--- src/rtl/baby_mem_pkg.sv ---
// Shared sizing and arbiter state type for the Baby store and its host port.
package baby_mem_pkg;
    localparam int ADDR_W    = 5;
    localparam int DATA_W    = 32;
    localparam int RAM_WORDS = 32;

    typedef enum logic [1:0] {
        RUN    = 2'd0,
        DRAIN  = 2'd1,
        HALT   = 2'd2,
        ACCESS = 2'd3
    } arb_state_t;
endpackage

--- src/rtl/baby_ram_port_mux.sv ---
// Combinational CPU/host steering of the RAM address, data and write strobe.
module baby_ram_port_mux #(
    parameter int ADDR_W = 5,
    parameter int DATA_W = 32
) (
    input  logic              sel_host,
    input  logic              wr_block,
    input  logic [ADDR_W-1:0] cpu_addr,
    input  logic [DATA_W-1:0] cpu_data,
    input  logic              cpu_rw_en,
    input  logic [ADDR_W-1:0] host_addr,
    input  logic [DATA_W-1:0] host_data,
    input  logic              host_rw_en,
    output logic [ADDR_W-1:0] ram_addr,
    output logic [DATA_W-1:0] ram_data,
    output logic              ram_rw_en
);
    assign ram_addr  = sel_host ? host_addr : cpu_addr;
    assign ram_data  = sel_host ? host_data : cpu_data;
    // The block wins over both sources so a frozen core can never land a write.
    assign ram_rw_en = !wr_block && (sel_host ? host_rw_en : cpu_rw_en);
endmodule

--- src/rtl/baby_ram_arbiter.sv ---
// Freezes and drains the Baby core so a host port can load or dump the store,
// then hands the RAM back to the core when the host lets go.
module baby_ram_arbiter #(
    parameter int ADDR_W       = baby_mem_pkg::ADDR_W,
    parameter int DATA_W       = baby_mem_pkg::DATA_W,
    parameter int DRAIN_CYCLES = 2
) (
    input  logic              clock,
    input  logic              reset_i,
    input  logic [ADDR_W-1:0] cpu_addr_i,
    input  logic [DATA_W-1:0] cpu_data_i,
    input  logic              cpu_rw_en_i,
    input  logic              cpu_stop_i,
    output logic [DATA_W-1:0] cpu_data_o,
    output logic              cpu_run_o,
    input  logic              host_halt_i,
    input  logic              host_req_i,
    input  logic              host_we_i,
    input  logic [ADDR_W-1:0] host_addr_i,
    input  logic [DATA_W-1:0] host_wdata_i,
    output logic              host_ack_o,
    output logic [DATA_W-1:0] host_rdata_o,
    output logic              host_halted_o,
    output logic [ADDR_W-1:0] ram_addr_o,
    output logic [DATA_W-1:0] ram_data_o,
    output logic              ram_rw_en_o,
    input  logic [DATA_W-1:0] ram_data_i
);
    import baby_mem_pkg::*;

    localparam logic [3:0] DRAIN_LOAD = 4'(DRAIN_CYCLES - 1);

    arb_state_t        state;
    logic [3:0]        drain_cnt;
    logic [ADDR_W-1:0] mux_addr;
    logic [DATA_W-1:0] mux_data;
    logic              mux_rw_en;

    always_ff @(posedge clock or negedge reset_i) begin
        if (!reset_i) begin
            state         <= HALT;
            drain_cnt     <= 4'd0;
            cpu_run_o     <= 1'b0;
            host_halted_o <= 1'b1;
            host_ack_o    <= 1'b0;
            host_rdata_o  <= '0;
        end else begin
            host_ack_o <= 1'b0;
            unique case (state)
                RUN: begin
                    if (host_halt_i || host_req_i || cpu_stop_i) begin
                        state     <= DRAIN;
                        drain_cnt <= DRAIN_LOAD;
                        cpu_run_o <= 1'b0;
                    end
                end
                DRAIN: begin
                    if (drain_cnt == 4'd0) begin
                        state         <= HALT;
                        host_halted_o <= 1'b1;
                    end else begin
                        drain_cnt <= drain_cnt - 4'd1;
                    end
                end
                HALT: begin
                    // A lit stop lamp keeps the core parked here until reset.
                    if (host_req_i) begin
                        state <= ACCESS;
                    end else if (!host_halt_i && !cpu_stop_i) begin
                        state         <= RUN;
                        cpu_run_o     <= 1'b1;
                        host_halted_o <= 1'b0;
                    end
                end
                ACCESS: begin
                    state      <= HALT;
                    host_ack_o <= 1'b1;
                    if (!host_we_i) begin
                        host_rdata_o <= ram_data_i;
                    end
                end
                default: state <= HALT;
            endcase
        end
    end

    baby_ram_port_mux #(
        .ADDR_W (ADDR_W),
        .DATA_W (DATA_W)
    ) u_port_mux (
        .sel_host   (state == HALT || state == ACCESS),
        .wr_block   (state == DRAIN),
        .cpu_addr   (cpu_addr_i),
        .cpu_data   (cpu_data_i),
        .cpu_rw_en  (cpu_rw_en_i),
        .host_addr  (host_addr_i),
        .host_data  (host_wdata_i),
        .host_rw_en (state == ACCESS && host_we_i),
        .ram_addr   (mux_addr),
        .ram_data   (mux_data),
        .ram_rw_en  (mux_rw_en)
    );

    // RAM pins are parked at zero for as long as reset is held.
    assign ram_addr_o  = reset_i ? mux_addr : '0;
    assign ram_data_o  = reset_i ? mux_data : '0;
    assign ram_rw_en_o = reset_i && mux_rw_en;
    assign cpu_data_o  = ram_data_i;
endmodule

--- config.mk ---
export PLATFORM = ihp-sg13g2
export DESIGN_NAME = baby_ram_arbiter
export DESIGN_NICKNAME = d
export VERILOG_FILES = /design/src/rtl/baby_mem_pkg.sv /design/src/rtl/baby_ram_port_mux.sv /design/src/rtl/baby_ram_arbiter.sv
export SDC_FILE = /design/constraint.sdc
export NUM_CORES = 1
export LEC_CHECK = 0
export ABC_AREA = 1
export BUFFER_PORTS_ARGS = -buffer_cell sg13g2_buf_1
export CAP_MARGIN = 40
export CORE_MARGIN = 30
export CORE_UTILIZATION = 43
export DETAILED_ROUTE_END_ITERATION = 10
export PLACE_DENSITY = 0.86
export SLEW_MARGIN = 20
export SYNTH_ARGS = -nofsm -noshare
export SYNTH_HDL_FRONTEND = slang
export SYNTH_HIERARCHICAL = 1
export SYNTH_SLANG_ARGS = --single-unit
--- constraint.sdc ---
create_clock -name clock -period 1.1 [get_ports clock]
set_input_delay 0.11 -clock clock [delete_from_list [all_inputs] [get_ports clock]]
set_output_delay 0.11 -clock clock [all_outputs]
set_load 0.1 [all_outputs]
--- ihp-sg13g2_excerpts/config.mk ---
# From ihp-sg13g2/config.mk (excerpt)
# The design's config.mk overrides what is set with ?=.
export DONT_USE_CELLS += \
sg13g2_lgcp_1 \
sg13g2_sighold \
sg13g2_slgcp_1 \
sg13g2_dfrbp_2
export MIN_ROUTING_LAYER    ?= Metal2
export MAX_ROUTING_LAYER    ?= Metal5
--- ihp-sg13g2_excerpts/tech.lef ---
# From ihp-sg13g2/lef/sg13g2_tech.lef (excerpt)
LAYER Metal1
  TYPE ROUTING ;
  DIRECTION HORIZONTAL ;
  PITCH 0.42 ;
  WIDTH 0.16 ;
END Metal1
LAYER Metal2
  TYPE ROUTING ;
  DIRECTION VERTICAL ;
  PITCH 0.48 ;
  WIDTH 0.20 ;
END Metal2
LAYER Metal3
  TYPE ROUTING ;
  DIRECTION HORIZONTAL ;
  PITCH 0.42 ;
  WIDTH 0.20 ;
END Metal3
LAYER Metal4
  TYPE ROUTING ;
  DIRECTION VERTICAL ;
  PITCH 0.48 ;
  WIDTH 0.20 ;
END Metal4
LAYER Metal5
  TYPE ROUTING ;
  DIRECTION HORIZONTAL ;
  PITCH 0.42 ;
  WIDTH 0.20 ;
END Metal5
# From ihp-sg13g2/lef/sg13g2_stdcell.lef (excerpt)
SITE CoreSite
  CLASS CORE ;
  SIZE 0.48 BY 3.78 ;
END CoreSite
--- ihp-sg13g2_excerpts/setRC.tcl ---
# From ihp-sg13g2/setRC.tcl (excerpt)
# kohm/um and pF/um, for estimates until the routed wires are extracted.
set_layer_rc -layer Metal2 -resistance 2.53519E-03 -capacitance 1.69121E-04
set_layer_rc -layer Metal3 -resistance 1.54329E-03 -capacitance 1.82832E-04
set_layer_rc -layer Metal4 -resistance 6.31424E-04 -capacitance 1.66454E-04
set_layer_rc -layer Metal5 -resistance 6.84051E-04 -capacitance 8.57431E-05
set_wire_rc -signal -resistance 2.07259E-03 -capacitance 1.73072E-04
set_wire_rc -clock -resistance 2.48603E-03 -capacitance 1.44812E-04
--- ihp-sg13g2_excerpts/cells.lib ---
/* Parts of the Liberty data used for synthesis and timing (excerpt, values as in the source).
   Cells: for some kinds of gate, the type with the most instances after synthesis (run 1). Some
   cells of the worst setup path after layout (run 1) are included. Delay tables are given for some
   arcs of that path, cut to the rows and columns near its slews and loads. Everything else is left
   out. */
/* ihp-sg13g2/lib/sg13g2_stdcell_typ_1p20V_25C.lib */
library (sg13g2_stdcell_typ_1p20V_25C) {
  delay_model : table_lookup;
  capacitive_load_unit (1,pf);
  leakage_power_unit : "1pW";
  time_unit : "1ns";
  voltage_unit : "1V";
  nom_temperature : 25;
  nom_voltage : 1.2;
  operating_conditions (sg13g2_stdcell_typ_1p20V_25C) {
    process : 1;
    temperature : 25;
    voltage : 1.2;
  }
  lu_table_template (TIMING_DELAY_7x7ds1) {
    variable_1 : input_net_transition;
    variable_2 : total_output_net_capacitance;
  }
  cell (sg13g2_buf_1) {
    area : 7.2576;
    cell_leakage_power : 110.317;
    pin (X) {
      direction : "output";
      function : "A";
    }
    pin (A) {
      direction : "input";
      capacitance : 0.00226339;
    }
  }
  cell (sg13g2_buf_16) {
    area : 45.36;
    pin (X) {
      direction : "output";
      function : "A";
      timing () {
        related_pin : "A";
        timing_sense : positive_unate;
        timing_type : combinational;
        cell_fall (TIMING_DELAY_7x7ds1) {
          index_1 ("0.0186, 0.0966");
          index_2 ("0.001, 0.3744, 0.624");
          values ( \
            "0.0631229, 0.12956, 0.165312", \
            "0.100157, 0.167888, 0.203552" \
          );
        }
      }
    }
    pin (A) {
      direction : "input";
      capacitance : 0.0170499;
    }
  }
  cell (sg13g2_dfrbpq_1) {
    area : 48.9888;
    cell_leakage_power : 510.516;
    pin (Q) {
      direction : "output";
      function : "IQ";
    }
    pin (CLK) {
      direction : "input";
      capacitance : 0.00276968;
    }
    pin (D) {
      direction : "input";
      capacitance : 0.00141962;
    }
    pin (RESET_B) {
      direction : "input";
      capacitance : 0.00508666;
    }
    ff (IQ,IQN) {
      clear : "RESET_B'";
      clocked_on : "CLK";
      next_state : "D";
    }
  }
  cell (sg13g2_dfrbpq_2) {
    area : 50.8032;
    pin (Q) {
      direction : "output";
      function : "IQ";
      timing () {
        related_pin : "CLK";
        timing_sense : non_unate;
        timing_type : rising_edge;
        cell_rise (TIMING_DELAY_7x7ds1) {
          index_1 ("0.0186, 0.0966");
          index_2 ("0.001, 0.0468, 0.078");
          values ( \
            "0.167479, 0.239245, 0.282804", \
            "0.205028, 0.276785, 0.320311" \
          );
        }
      }
    }
    pin (CLK) {
      direction : "input";
      capacitance : 0.00277906;
    }
    pin (D) {
      direction : "input";
      capacitance : 0.00142328;
    }
    pin (RESET_B) {
      direction : "input";
      capacitance : 0.00513072;
    }
    ff (IQ,IQN) {
      clear : "RESET_B'";
      clocked_on : "CLK";
      next_state : "D";
    }
  }
  cell (sg13g2_inv_1) {
    area : 5.4432;
    cell_leakage_power : 63.0032;
    pin (Y) {
      direction : "output";
      function : "!(A)";
    }
    pin (A) {
      direction : "input";
      capacitance : 0.00286745;
    }
  }
  cell (sg13g2_inv_4) {
    area : 10.8864;
    pin (Y) {
      direction : "output";
      function : "!(A)";
      timing () {
        related_pin : "A";
        timing_sense : negative_unate;
        timing_type : combinational;
        cell_fall (TIMING_DELAY_7x7ds1) {
          index_1 ("0.0186, 0.0966");
          index_2 ("0.001, 0.0936");
          values ( \
            "0.0162646, 0.0721143", \
            "0.0319803, 0.117677" \
          );
        }
      }
    }
    pin (A) {
      direction : "input";
      capacitance : 0.0112211;
    }
  }
  cell (sg13g2_nand2_1) {
    area : 7.2576;
    cell_leakage_power : 81.2456;
    pin (Y) {
      direction : "output";
      function : "!(A*B)";
      timing () {
        related_pin : "B";
        timing_sense : negative_unate;
        timing_type : combinational;
        cell_fall (TIMING_DELAY_7x7ds1) {
          index_1 ("0.0186, 0.0966, 0.174");
          index_2 ("0.001, 0.0234, 0.039");
          values ( \
            "0.0350609, 0.128175, 0.191859", \
            "0.0596944, 0.16506, 0.229528", \
            "0.0739712, 0.196359, 0.264002" \
          );
        }
      }
    }
    pin (A) {
      direction : "input";
      capacitance : 0.00288593;
    }
    pin (B) {
      direction : "input";
      capacitance : 0.00297812;
    }
  }
  cell (sg13g2_o21ai_1) {
    area : 9.072;
    cell_leakage_power : 126.64;
    pin (Y) {
      direction : "output";
      function : "!((A1+A2)*B1)";
      timing () {
        related_pin : "A2";
        timing_sense : negative_unate;
        timing_type : combinational;
        cell_rise (TIMING_DELAY_7x7ds1) {
          index_1 ("0.0186, 0.0966, 0.174");
          index_2 ("0.001, 0.0234");
          values ( \
            "0.0584838, 0.216364", \
            "0.0878974, 0.251992", \
            "0.108542, 0.286795" \
          );
        }
      }
    }
    pin (A1) {
      direction : "input";
      capacitance : 0.00337155;
    }
    pin (A2) {
      direction : "input";
      capacitance : 0.0033406;
    }
    pin (B1) {
      direction : "input";
      capacitance : 0.00320963;
    }
  }
}
Word-level counts from Yosys, hierarchy flattened
Cells that the tools add are included.

Register bits after elaboration: 41. Bits of input ports: 113. Output and inout bits: 105. Logic and storage cells: 59.

$add $sub $neg: 1. Eq/ne operators: 9. Mux-type cells: 22. Bitwise logic cells: 1. Reduce and logical (&&, ||, !) cells: 20.

Operator list (number): 32-bit two-way mux (2); 5-bit two-way mux (2); 2-bit inequality test, second input constant (5); 1-bit two-way mux (8); 2-bit two-way mux (4); 4-bit two-way mux (2); 2-bit case mux with 4 select lines (1); 4-bit case mux with 2 select lines (1); 4-bit AND reduction (2); 3-bit AND reduction (2); 2-bit nonzero test (3); 2-bit equality test, second input constant (2); 1-bit logical AND (4); 4-bit logical NOT (1); 1-bit case mux with 2 select lines (2); 4-bit by 1-bit subtractor with 4-bit output, second input constant (1); 1-bit logical NOT (3); 1-bit logical OR (3); 3-bit inequality test, second input constant (1); 2-bit by 1-bit equality test with 1-bit output, second input constant (1); 2-bit logical NOT (1); 2-bit AND reduction (1); 1-bit NOT (1).

Depth between registers and ports, before layout
Gate-level depths: netlist (run 1).

Depth in word-level cells: 5. Mapped depth: 8.

Cells and area by module
The synthesis (run 1) kept the hierarchy.

By module, submodules not included: baby_ram_arbiter (instances 1, cells an instance 245, area each 3873.7 µm², sequential area each 2008.5 µm²); baby_ram_port_mux (instances 1, cells an instance 128, area each 1119.5 µm², sequential area each 0.0 µm²).

Least setup slack after synthesis (run 1)
OpenSTA, ideal clock, no wires.

Path type: flip-flop to output port. Start point: register state[1]. End point: output port ram_data_o[10]. Data arrival time: 1.023 ns. Setup slack: -0.033 ns. Cell stages (with the launch flop): 8. Path buffers: 3. Cells stage by stage: dfrbpq_1 -> inv_1 -> buf_8 -> buf_16 -> buf_16 -> o21ai_1 -> nand2_1 -> inv_1.

Cells in the longest elaborated chain, start to end: 4. Elaborated cells on any way between the ends: 5.

Ends and longest elaborated chain: from (decl) (RTL line baby_ram_arbiter.sv:33) `arb_state_t state;`; from (signal assigned) (RTL line baby_ram_arbiter.sv:41) `state <= HALT;`; from (signal assigned) (RTL line baby_ram_arbiter.sv:52) `state <= DRAIN;`; from (signal assigned) (RTL line baby_ram_arbiter.sv:59) `state <= HALT;`; 2-bit equality test (RTL line baby_ram_arbiter.sv:91) `.sel_host (state == HALT || state == ACCESS),`; 1-bit logical OR (*) (RTL line baby_ram_arbiter.sv:91); 32-bit two-way mux (*) (RTL line baby_ram_port_mux.sv:19) `assign ram_data = sel_host ? host_data : cpu_data;`; net mux_data[10] (RTL line baby_ram_arbiter.sv:36) `logic [DATA_W-1:0] mux_data;`; 32-bit two-way mux (*) (RTL line baby_ram_arbiter.sv:106) `assign ram_data_o = reset_i ? mux_data : '0;`; to (decl) (RTL line baby_ram_arbiter.sv:25) `output logic [DATA_W-1:0] ram_data_o,`.

Mark *: on every way through the listed nets, which the timed path passes. The rest lies on a longest branch.

Worst setup path in the final report (run 1)
Start point: register state[1]. End point: output port ram_data_o[27].

Same word-level chain as after synthesis.

The excerpt's cells in the synthesized netlist (run 1)
Instances and area: nand2_1 (number 98, area of all instances 711.2 µm²); inv_1 (number 85, area of all instances 462.7 µm²); dfrbpq_1 (number 41, area of all instances 2008.5 µm²); o21ai_1 (number 41, area of all instances 372.0 µm²); buf_1 (number 36, area of all instances 261.3 µm²); buf_16 (number 4, area of all instances 181.4 µm²); inv_4 (number 1, area of all instances 10.9 µm²); other types (17) (number 67, area of all instances 985.2 µm²); all cells (number 373, area of all instances 4993.2 µm²).

Worst setup path after layout (run 1), arc by arc
Loads are pin plus wire capacitance. Wire resistance can move a delay away from a plain table lookup.

Path type: flip-flop to output port. Launch clock arrival: 0.2187 ns.

Arcs: dfrbpq_2 (pins CLK->Q, edge in and out rise->rise, input wire delay 0.0000 ns, input transition 0.0440 ns, load 0.0254 pF, arc delay 0.2177 ns); inv_4 (pins A->Y, edge in and out rise->fall, input wire delay 0.0003 ns, input transition 0.0629 ns, load 0.0369 pF, arc delay 0.0530 ns); buf_8 (pins A->X, edge in and out fall->fall, input wire delay 0.0007 ns, input transition 0.0414 ns, load 0.0241 pF, arc delay 0.0820 ns); buf_16 (pins A->X, edge in and out fall->fall, input wire delay 0.0004 ns, input transition 0.0249 ns, load 0.0398 pF, arc delay 0.0730 ns); buf_16 (pins A->X, edge in and out fall->fall, input wire delay 0.0002 ns, input transition 0.0233 ns, load 0.0372 pF, arc delay 0.0716 ns); o21ai_1 (pins A2->Y, edge in and out fall->rise, input wire delay 0.0008 ns, input transition 0.0228 ns, load 0.0071 pF, arc delay 0.1029 ns); nand2_1 (pins B->Y, edge in and out rise->fall, input wire delay 0.0001 ns, input transition 0.1023 ns, load 0.0095 pF, arc delay 0.1012 ns); inv_2 (pins A->Y, edge in and out fall->rise, input wire delay 0.0001 ns, input transition 0.0840 ns, load 0.0179 pF, arc delay 0.0637 ns); buf_16 (pins A->X, edge in and out rise->rise, input wire delay 0.0002 ns, input transition 0.0531 ns, load 0.1053 pF, arc delay 0.0924 ns).

Data arrival time: 1.0811 ns. Required time: 0.9900 ns. Setup slack: -0.0911 ns.

==> results of run 1 <==
-- cells by family (layout without fill, tap and decap cells) --
logic type,count (synthesis),after routing
flops,41,41
mux,32,32
compound gates,44,44
buf+inv,135,362
simple gates,120,120
xor+xnor,1,1
-- worst max-delay path, delay by kind of cell, from the launching register on --
family / cells / cell delay [ps]
and+or+nand+nor: 1 / 100
buffers and inverters: 6 / 420
AOI/OAI and AO/OA: 1 / 100
DFF: 1 / 220
-- per-stage QoR --
| stage | util, % | setup TNS [ps] | area (um2) | total power, mW | worst slack [ps] |
|---|---|---|---|---|---|
| floorplan | - | 0 | 5048 | 8.450 | 3.529 |
| global placement | 61.24 | 0 | 6969 | 9.687 | 114.4 |
| detailed placement | 61.37 | -94.12 | 6984 | 9.854 | -36.49 |
| CTS | 66.82 | -410.2 | 7604 | 11.07 | -47.02 |
| global route | 68.49 | -3663 | 7795 | 11.69 | -168.7 |
| finish | 68.49 | -830.1 | 7795 | 11.29 | -91.07 |
-- layout by cell type (no fill, tap or decap) --
cell             instances
sg13g2_nor2_2            2
sg13g2_xor2_1            1
sg13g2_nor2b_1           2
sg13g2_o21ai_1          41
sg13g2_nor3_1            1
sg13g2_nor3_2            1
sg13g2_buf_2             7
sg13g2_nand2b_1          1
sg13g2_nand3_1           3
sg13g2_inv_4             2
sg13g2_nand3b_1          1
sg13g2_buf_16           16
sg13g2_mux2_1           30
sg13g2_nor2_1            7
sg13g2_buf_1           198
sg13g2_mux2_2            2
sg13g2_nand2_1          92
sg13g2_nand2_2           9
sg13g2_nand4_1           1
sg13g2_inv_1            55
sg13g2_inv_2            37
sg13g2_buf_4             9
sg13g2_dfrbpq_1         39
sg13g2_buf_8            38
sg13g2_dfrbpq_2          2
sg13g2_a21oi_1           3
-- timing repair --
item | in CTS | in global routing
endpoints found under the setup margin | 37 | 40
pin swaps | 13 | 16
gates resized for setup | 48 | 21
setup buffers | 2 | 2
-- cells in the mapped netlist --
master	instances	area, um2
sg13g2_mux2_1	30	544.3
sg13g2_xor2_1	1	14.52
sg13g2_inv_4	1	10.89
sg13g2_nand2_1	98	711.2
sg13g2_nor2_1	7	50.80
sg13g2_nor2_2	2	21.77
sg13g2_nor2b_1	2	18.14
sg13g2_a21oi_1	3	27.22
sg13g2_inv_2	1	7.258
sg13g2_buf_8	5	117.9
sg13g2_nand2_2	3	32.66
sg13g2_nand2b_1	1	9.072
sg13g2_nand3_1	3	27.22
sg13g2_buf_1	36	261.3
sg13g2_buf_4	1	14.52
sg13g2_o21ai_1	41	372.0
sg13g2_buf_2	2	18.14
sg13g2_nor3_1	2	18.14
sg13g2_nand4_1	1	10.89
sg13g2_mux2_2	2	39.92
sg13g2_dfrbpq_1	41	2009
sg13g2_buf_16	4	181.4
sg13g2_inv_1	85	462.7
sg13g2_nand3b_1	1	12.70
-- layout make-up --
type,count,area [um2],share of cell area (%)
inverter,87,551.6,7.076
sequential,41,2012,25.81
multi-input combinational,197,1940,24.88
clock buffer,9,130.6,1.676
clock inverter,7,38.10,0.4888
timing repair buffer,259,3123,40.06
-- state kept, by name, summed over array words and instances (netlist names) --
signal	count
cpu_run_o	1
state	2
host_rdata_o	32
drain_cnt	4
host_ack_o	1
host_halted_o	1
-- metal layers --
| metal | track usage [%] | wire length (um) | vias to the layer above |
|---|---|---|---|
| Metal3 | 15.27 | 9560 | 78 |
| Metal4 | 0.04730 | 359 | 0 |
| Metal2 | 16.30 | 7576 | 1341 |
| Metal5 | 0 | 0 | - |
| Metal1 | - | - | 1571 |
-- worst paths after layout --
check / slack [ps] / endpoint
hold / removal: 90 / host_rdata_o[6]
hold reg to reg: 290 / host_halted_o
setup / recovery: -90 / ram_data_o[27]
min in group asynchronous: 420 / host_rdata_o[15]
max in group asynchronous: 440 / host_rdata_o[26]
setup reg to reg: 70 / host_rdata_o[25]
-- power by group through the flow --
stage               Combinational (mW)  Sequential (mW)  Clock [mW]
detailed placement                6.57             3.29           0
global route                      7.64             3.32       0.728
floorplan                         3.07             5.38           0
CTS                               7.14             3.27       0.663
finish                            7.36             3.28       0.653
global placement                  6.44             3.25           0
==> results.rst, run 1 <==
.. list-table::
   :header-rows: 1

   * - Metric
     - Value
   * - Maximum cell stage delay along the critical path
     - 220 ps
   * - Cell breakdown of the critical path
     - inv_4 -> buf_8 -> buf_16 -> buf_16 -> o21ai_1 -> nand2_1 -> inv_2 -> buf_16
   * - Net count after synthesis
     - 486
   * - Avg Synthesized Cell Area
     - 13.39 um2
   * - Tap cells
     - 0
   * - Period Utilization, post-route
     - 108.3%
   * - Post-synthesis mux area share
     - 11.70%
   * - Die span in x
     - 167.8 um
   * - Total die area
     - 0.02814 mm2
   * - Unrepaired setup endpoints after global routing
     - true
   * - Logic depth of the worst register-to-register path
     - 5
   * - Internal cell power
     - 5.694 mW
   * - Pin count of the biggest net entering global routing
     - 9
   * - Post-route minimum period
     - 1191 ps
   * - Number of levels the H-tree was split into
     - 3
   * - Largest vdd supply drop
     - 22.33 mV
   * - Seq/Total Area, Yosys
     - 40.23%
   * - Net switching fraction of the power
     - 49.57%
   * - Number of max-fanout violations in the final report
     - 0
   * - Outcome
     - complete, but fails checks
   * - Worst-Margin Slew
     - 455.5 ps
   * - Type of the setup path with the least slack
     - reg2out
   * - Logic pwr share
     - 65.2%
   * - Number of top-level design ports
     - 218
   * - Number of violations of the max-capacitance limit
     - 0
   * - Complex-gate fraction of the synthesized area
     - 7.994%
   * - Clock buffer count from CTS
     - 9
   * - Gr usage total
     - 7.899%
   * - Filler cells
     - 488
   * - Worst hold slack across all endpoints
     - 85.36 ps
   * - Post-route ant nets
     - 0
   * - Failing checks
     - setup timing
   * - Count of non-filler cells in the finished layout
     - 600
   * - Leakage power figure
     - 315.7 nW
   * - CTS sink count
     - 41
   * - Hold Path Class
     - in2reg
   * - CP Launch Type
     - register
   * - Slack of the critical path
     - -91.07 ps
   * - Placed Cells incl. Taps
     - 580
   * - Master cell of the clock root buffer
     - sg13g2_buf_4
   * - Final slew viol count
     - 0
   * - Remaining max-slew budget at the tightest pin
     - 81.83%
   * - Largest family of logic cells by synthesized area
     - buffers and inverters
   * - Routed WL
     - 17.50 mm
   * - Number of antenna violations at the first check in global routing
     - 0
   * - Required time worst endpoint
     - 990 ps
   * - Clock transition at the register clock pins on the worst setup and hold paths after CTS
     - 40 ps
   * - Synthesis Warnings
     - 4
   * - Vertical die dimension
     - 167.8 um
   * - Vias per Instance
     - 4.983
   * - Hold violation total from the final report
     - 0
   * - Synthesis-to-finish area growth
     - 56.10%
   * - Synth Instances
     - 373
   * - Worst-skew pair later-pin latency
     - 220 ps
   * - Net switching power
     - 5.597 mW
   * - Upper clock frequency limit
     - 839.6 MHz
   * - Data arrival at the endpoint of the critical path
     - 1080 ps
   * - Vias in the first global route
     - 2952
   * - Worst clock skew on the final layout
     - 3.505 ps
   * - Post-DP HPWL
     - 15.10 mm
   * - Total power per unit cell area
     - 1449 mW/mm2
   * - Clock power share
     - 5.8%
   * - Start point of the worst hold path
     - ram_data_i[6]
   * - Nets
     - 708
   * - Final setup viols
     - 27
   * - Placeable core area
     - 0.01138 mm2
   * - Highest-delay cell along the critical path
     - sg13g2_dfrbpq_2
   * - GP Congestion
     - 0.6753
   * - Number of detailed-route iterations in the first pass
     - 4
   * - Worst R2R Start
     - state[1]
   * - Initial Utilization
     - 43.88%
   * - Synth cell types
     - 24
   * - Number of I/O port buffers
     - 217
   * - Total inserted antenna cells
     - 0
   * - Per-cell routed wire length
     - 29.16 um
   * - Number of design-rule violations left by the first detailed-router iteration
     - 169
   * - # rows
     - 28
   * - Sequential cell fraction of total power
     - 29.0%
   * - Fraction of the mapped netlist area in simple logic gates
     - 18.28%
   * - Start point of the critical path
     - state[1]
   * - Number of remaining DRC errors
     - 0
   * - Post-Synthesis Cell Area
     - 0.004993 mm2
   * - Critical path's most frequent cell
     - sg13g2_buf_16
   * - Ratio of cells with drive above 1 in the final layout
     - 20.83%
   * - Cell count of the worst hold path
     - 2
   * - TritonCTS clock tree
     - built
   * - Total of hold buffers inserted after clock tree synthesis
     - 0
   * - Global-route congestion overflow total
     - 0
   * - Total number of vias
     - 2990
   * - Seq cells post-synth
     - 41
   * - XOR/XNOR Fraction of Synth Area
     - 0.2907%
   * - Clk buf depth
     - 2
   * - Type of element capturing the critical path
     - output port
   * - Global-route wire length before repair
     - 23.88 mm
   * - Top fanout value on the critical path
     - 8
Note: power is estimated with default switching activity, not from simulation.
==> run 2, diff against run 1 <==
- clock period: 1.1 -> 1.2 ns (I/O delays scaled with it)
==> results.rst, run 2 (synthesis results as in run 1) <==
.. list-table::
   :header-rows: 1

   * - Metric
     - Value
   * - Outcome
     - complete, but fails checks
   * - Failing checks
     - setup timing
   * - Global-route wire length before repair
     - 23.26 mm
   * - Number of max-fanout violations in the final report
     - 0
   * - Gr usage total
     - 7.695%
   * - Clock transition at the register clock pins on the worst setup and hold paths after CTS
     - 50 ps
   * - GP Congestion
     - 0.6682
   * - Net switching power
     - 5.024 mW
   * - Per-cell routed wire length
     - 28.82 um
   * - Cell area after placement
     - 0.006935 mm2
   * - Number of remaining DRC errors
     - 0
   * - Summed area of non-filler cells in the final layout
     - 0.007368 mm2
   * - Logic depth of the worst register-to-register path
     - 6
   * - Ratio of cells with drive above 1 in the final layout
     - 16.95%
   * - Data arrival at the endpoint of the critical path
     - 1090 ps
   * - Final slew viol count
     - 0
   * - Vias per Instance
     - 4.894
   * - Final setup viols
     - 1
   * - Number of design-rule violations left by the first detailed-router iteration
     - 137
   * - Clock buffer count from CTS
     - 9
   * - Worst hold slack across all endpoints
     - 91.32 ps
   * - Placeable core area
     - 0.01138 mm2
   * - Largest register FFs
     - 32
   * - Maximum cell stage delay along the critical path
     - 210 ps
   * - Period Utilization, post-route
     - 101.0%
   * - Number of violations of the max-capacitance limit
     - 0
   * - Required time worst endpoint
     - 1080 ps
   * - FF-to-FF End
     - host_rdata_o[0]
   * - Worst-skew pair later-pin latency
     - 230 ps
   * - Most used cells in the layout excluding fill and tap cells
     - sg13g2_buf_1 (198), sg13g2_nand2_1 (92), sg13g2_inv_1 (75)
   * - Synthesis-to-finish area growth
     - 47.57%
   * - Total power per unit cell area
     - 1334 mW/mm2
   * - GR Util Metal4
     - 0%
   * - Clk buf depth
     - 2
   * - Upper clock frequency limit
     - 824.7 MHz
   * - Worst-case register-to-register setup slack
     - 90 ps
   * - Die span in x
     - 167.8 um
   * - Number of antenna violations at the first check in global routing
     - 0
   * - GRT Metal3 Usage
     - 15.24%
   * - Cell count of the worst hold path
     - 2
   * - Clock power share
     - 6.0%
   * - Number of levels the H-tree was split into
     - 3
   * - Start point of the worst hold path
     - ram_data_i[30]
   * - Remaining max-slew budget at the tightest pin
     - 81.52%
   * - Global-route congestion overflow total
     - 0
   * - Type of the setup path with the least slack
     - reg2out
   * - Type of element capturing the critical path
     - output port
   * - # rows
     - 28
   * - Most common library cell in the layout ignoring fill and taps
     - sg13g2_buf_1
   * - Master cell of the clock root buffer
     - sg13g2_buf_4
   * - Sequential cell fraction of total power
     - 30.6%
   * - Routed WL
     - 17.18 mm
   * - Cell breakdown of the critical path
     - inv_4 -> buf_1 -> nand2_1 -> o21ai_1 -> nand2_1 -> inv_1 -> buf_8
   * - Most crowded layer after global routing
     - Metal2
   * - Number of detailed-route iterations in the first pass
     - 4
   * - Initial Utilization
     - 43.88%
   * - Internal cell power
     - 4.806 mW
   * - Highest-delay cell along the critical path
     - sg13g2_dfrbpq_2
   * - Filler cells
     - 562
   * - Leakage power figure
     - 320.6 nW
   * - Largest vdd supply drop
     - 23.19 mV
   * - Total number of vias
     - 2917
   * - Registers with the most flip-flops
     - host_rdata_o: 32 flops, drain_cnt: 4 flops, state: 2 flops
   * - CTS sink count
     - 41
   * - Hold-critical path endpoint
     - host_rdata_o[30]
   * - Post-route minimum period
     - 1213 ps
   * - Post-DP HPWL
     - 15.22 mm
   * - Critical path's most frequent cell
     - sg13g2_nand2_1
   * - Vertical die dimension
     - 167.8 um
   * - Pin count of the biggest net entering global routing
     - 9
   * - Register bank with the most flops
     - host_rdata_o
   * - Hold Path Class
     - in2reg
   * - Nets
     - 704
   * - Slack of the critical path
     - -12.53 ps
   * - Top fanout value on the critical path
     - 7
   * - Tap cells
     - 0
   * - Metal2 track demand over resource in global routing
     - 15.45%
   * - Worst R2R Start
     - state[1]
   * - Hold violation total from the final report
     - 0
   * - Total inserted antenna cells
     - 0
   * - CP Launch Type
     - register
   * - Total die area
     - 0.02814 mm2
   * - Worst-Margin Slew
     - 463.4 ps
   * - Worst clock skew on the final layout
     - 5.570 ps
   * - Number of I/O port buffers
     - 217
   * - Post-route ant nets
     - 0
   * - TritonCTS clock tree
     - built
   * - Number of top-level design ports
     - 218
   * - Unrepaired setup endpoints after global routing
     - true
   * - Net switching fraction of the power
     - 51.11%
   * - Vias in the first global route
     - 2826
   * - Logic pwr share
     - 63.4%
==> run 2: changes by cell type in the layout (fill, tap and decap cells not counted) <==
cell,change
sg13g2_inv_2,-20
sg13g2_buf_2,+2
sg13g2_buf_8,+2
sg13g2_buf_16,-11
sg13g2_buf_4,+3
sg13g2_inv_1,+20
==> run 2: layout make-up <==
type | instances | area (um2) | share of cell area, %
Clock buffer | 9 | 130.6 | 1.773
Timing Repair Buffer | 255 | 2732 | 37.08
Multi-Input combinational cell | 197 | 1940 | 26.32
Sequential cell | 41 | 2012 | 27.31
Inverter | 87 | 515.3 | 6.993
Clock inverter | 7 | 38.10 | 0.5171
==> run 2: critical path: cells and delay by family (launching register included) <==
family	cells	cell delay, ps
DFF	1	210
buffers and inverters	4	380
and+or+nand+nor	2	190
AOI/OAI and AO/OA	1	80
==> run 2: metal layers <==
metal | up-vias | wire (um)
Metal1 | 1563 | -
Metal2 | 1289 | 7412
Metal3 | 63 | 9494
Metal4 | 2 | 267
Metal5 | - | 2
==> run 2: worst max-delay path by stage <==
stage	endpoint	slack (ps)	start	cells past startpoint
finish	ram_data_o[30]	-10	state[1]	7
global route	ram_data_o[30]	-110	state[1]	7
CTS	ram_data_o[11]	-5	state[1]	7
detailed placement	ram_data_o[0]	140	state[1]	8
global placement	ram_addr_o[2]	200	state[1]	8
floorplan	ram_data_o[10]	60	state[1]	7
==> run 2: repair_timing <==
action,CTS,global route
endpoints found under the setup margin,36,34
resized for setup,11,38
pin swaps,0,10
hold buffers,0,0
setup buffers,0,2
==> run 2: power by group through the flow <==
stage | Sequential (mW) | Combinational (mW) | Clock (mW)
2_1_floorplan | 4.93 | 2.77 | 0
3_3_place_gp | 2.98 | 5.86 | 0
3_5_place_dp | 3.01 | 5.96 | 0
4_1_cts | 3.00 | 6.04 | 0.610
5_1_grt | 3.05 | 6.49 | 0.663
6_report | 3.01 | 6.23 | 0.594
==> run 2: per-stage QoR <==
step / utilization, % / power (mW) / setup WS, ps / setup TNS [ps] / instances
after CTS: 62.80 / 9.645 / -5.474 / -5.474 / 594
after floorplan: - / 7.708 / 57.14 / 0 / 373
after global routing: 64.75 / 10.20 / -109.9 / -573.9 / 596
after global placement: 60.94 / 8.843 / 200.9 / 0 / 578
after detailed placement: 60.94 / 8.971 / 143.2 / 0 / 578
final: 64.75 / 9.830 / -12.53 / -12.53 / 596
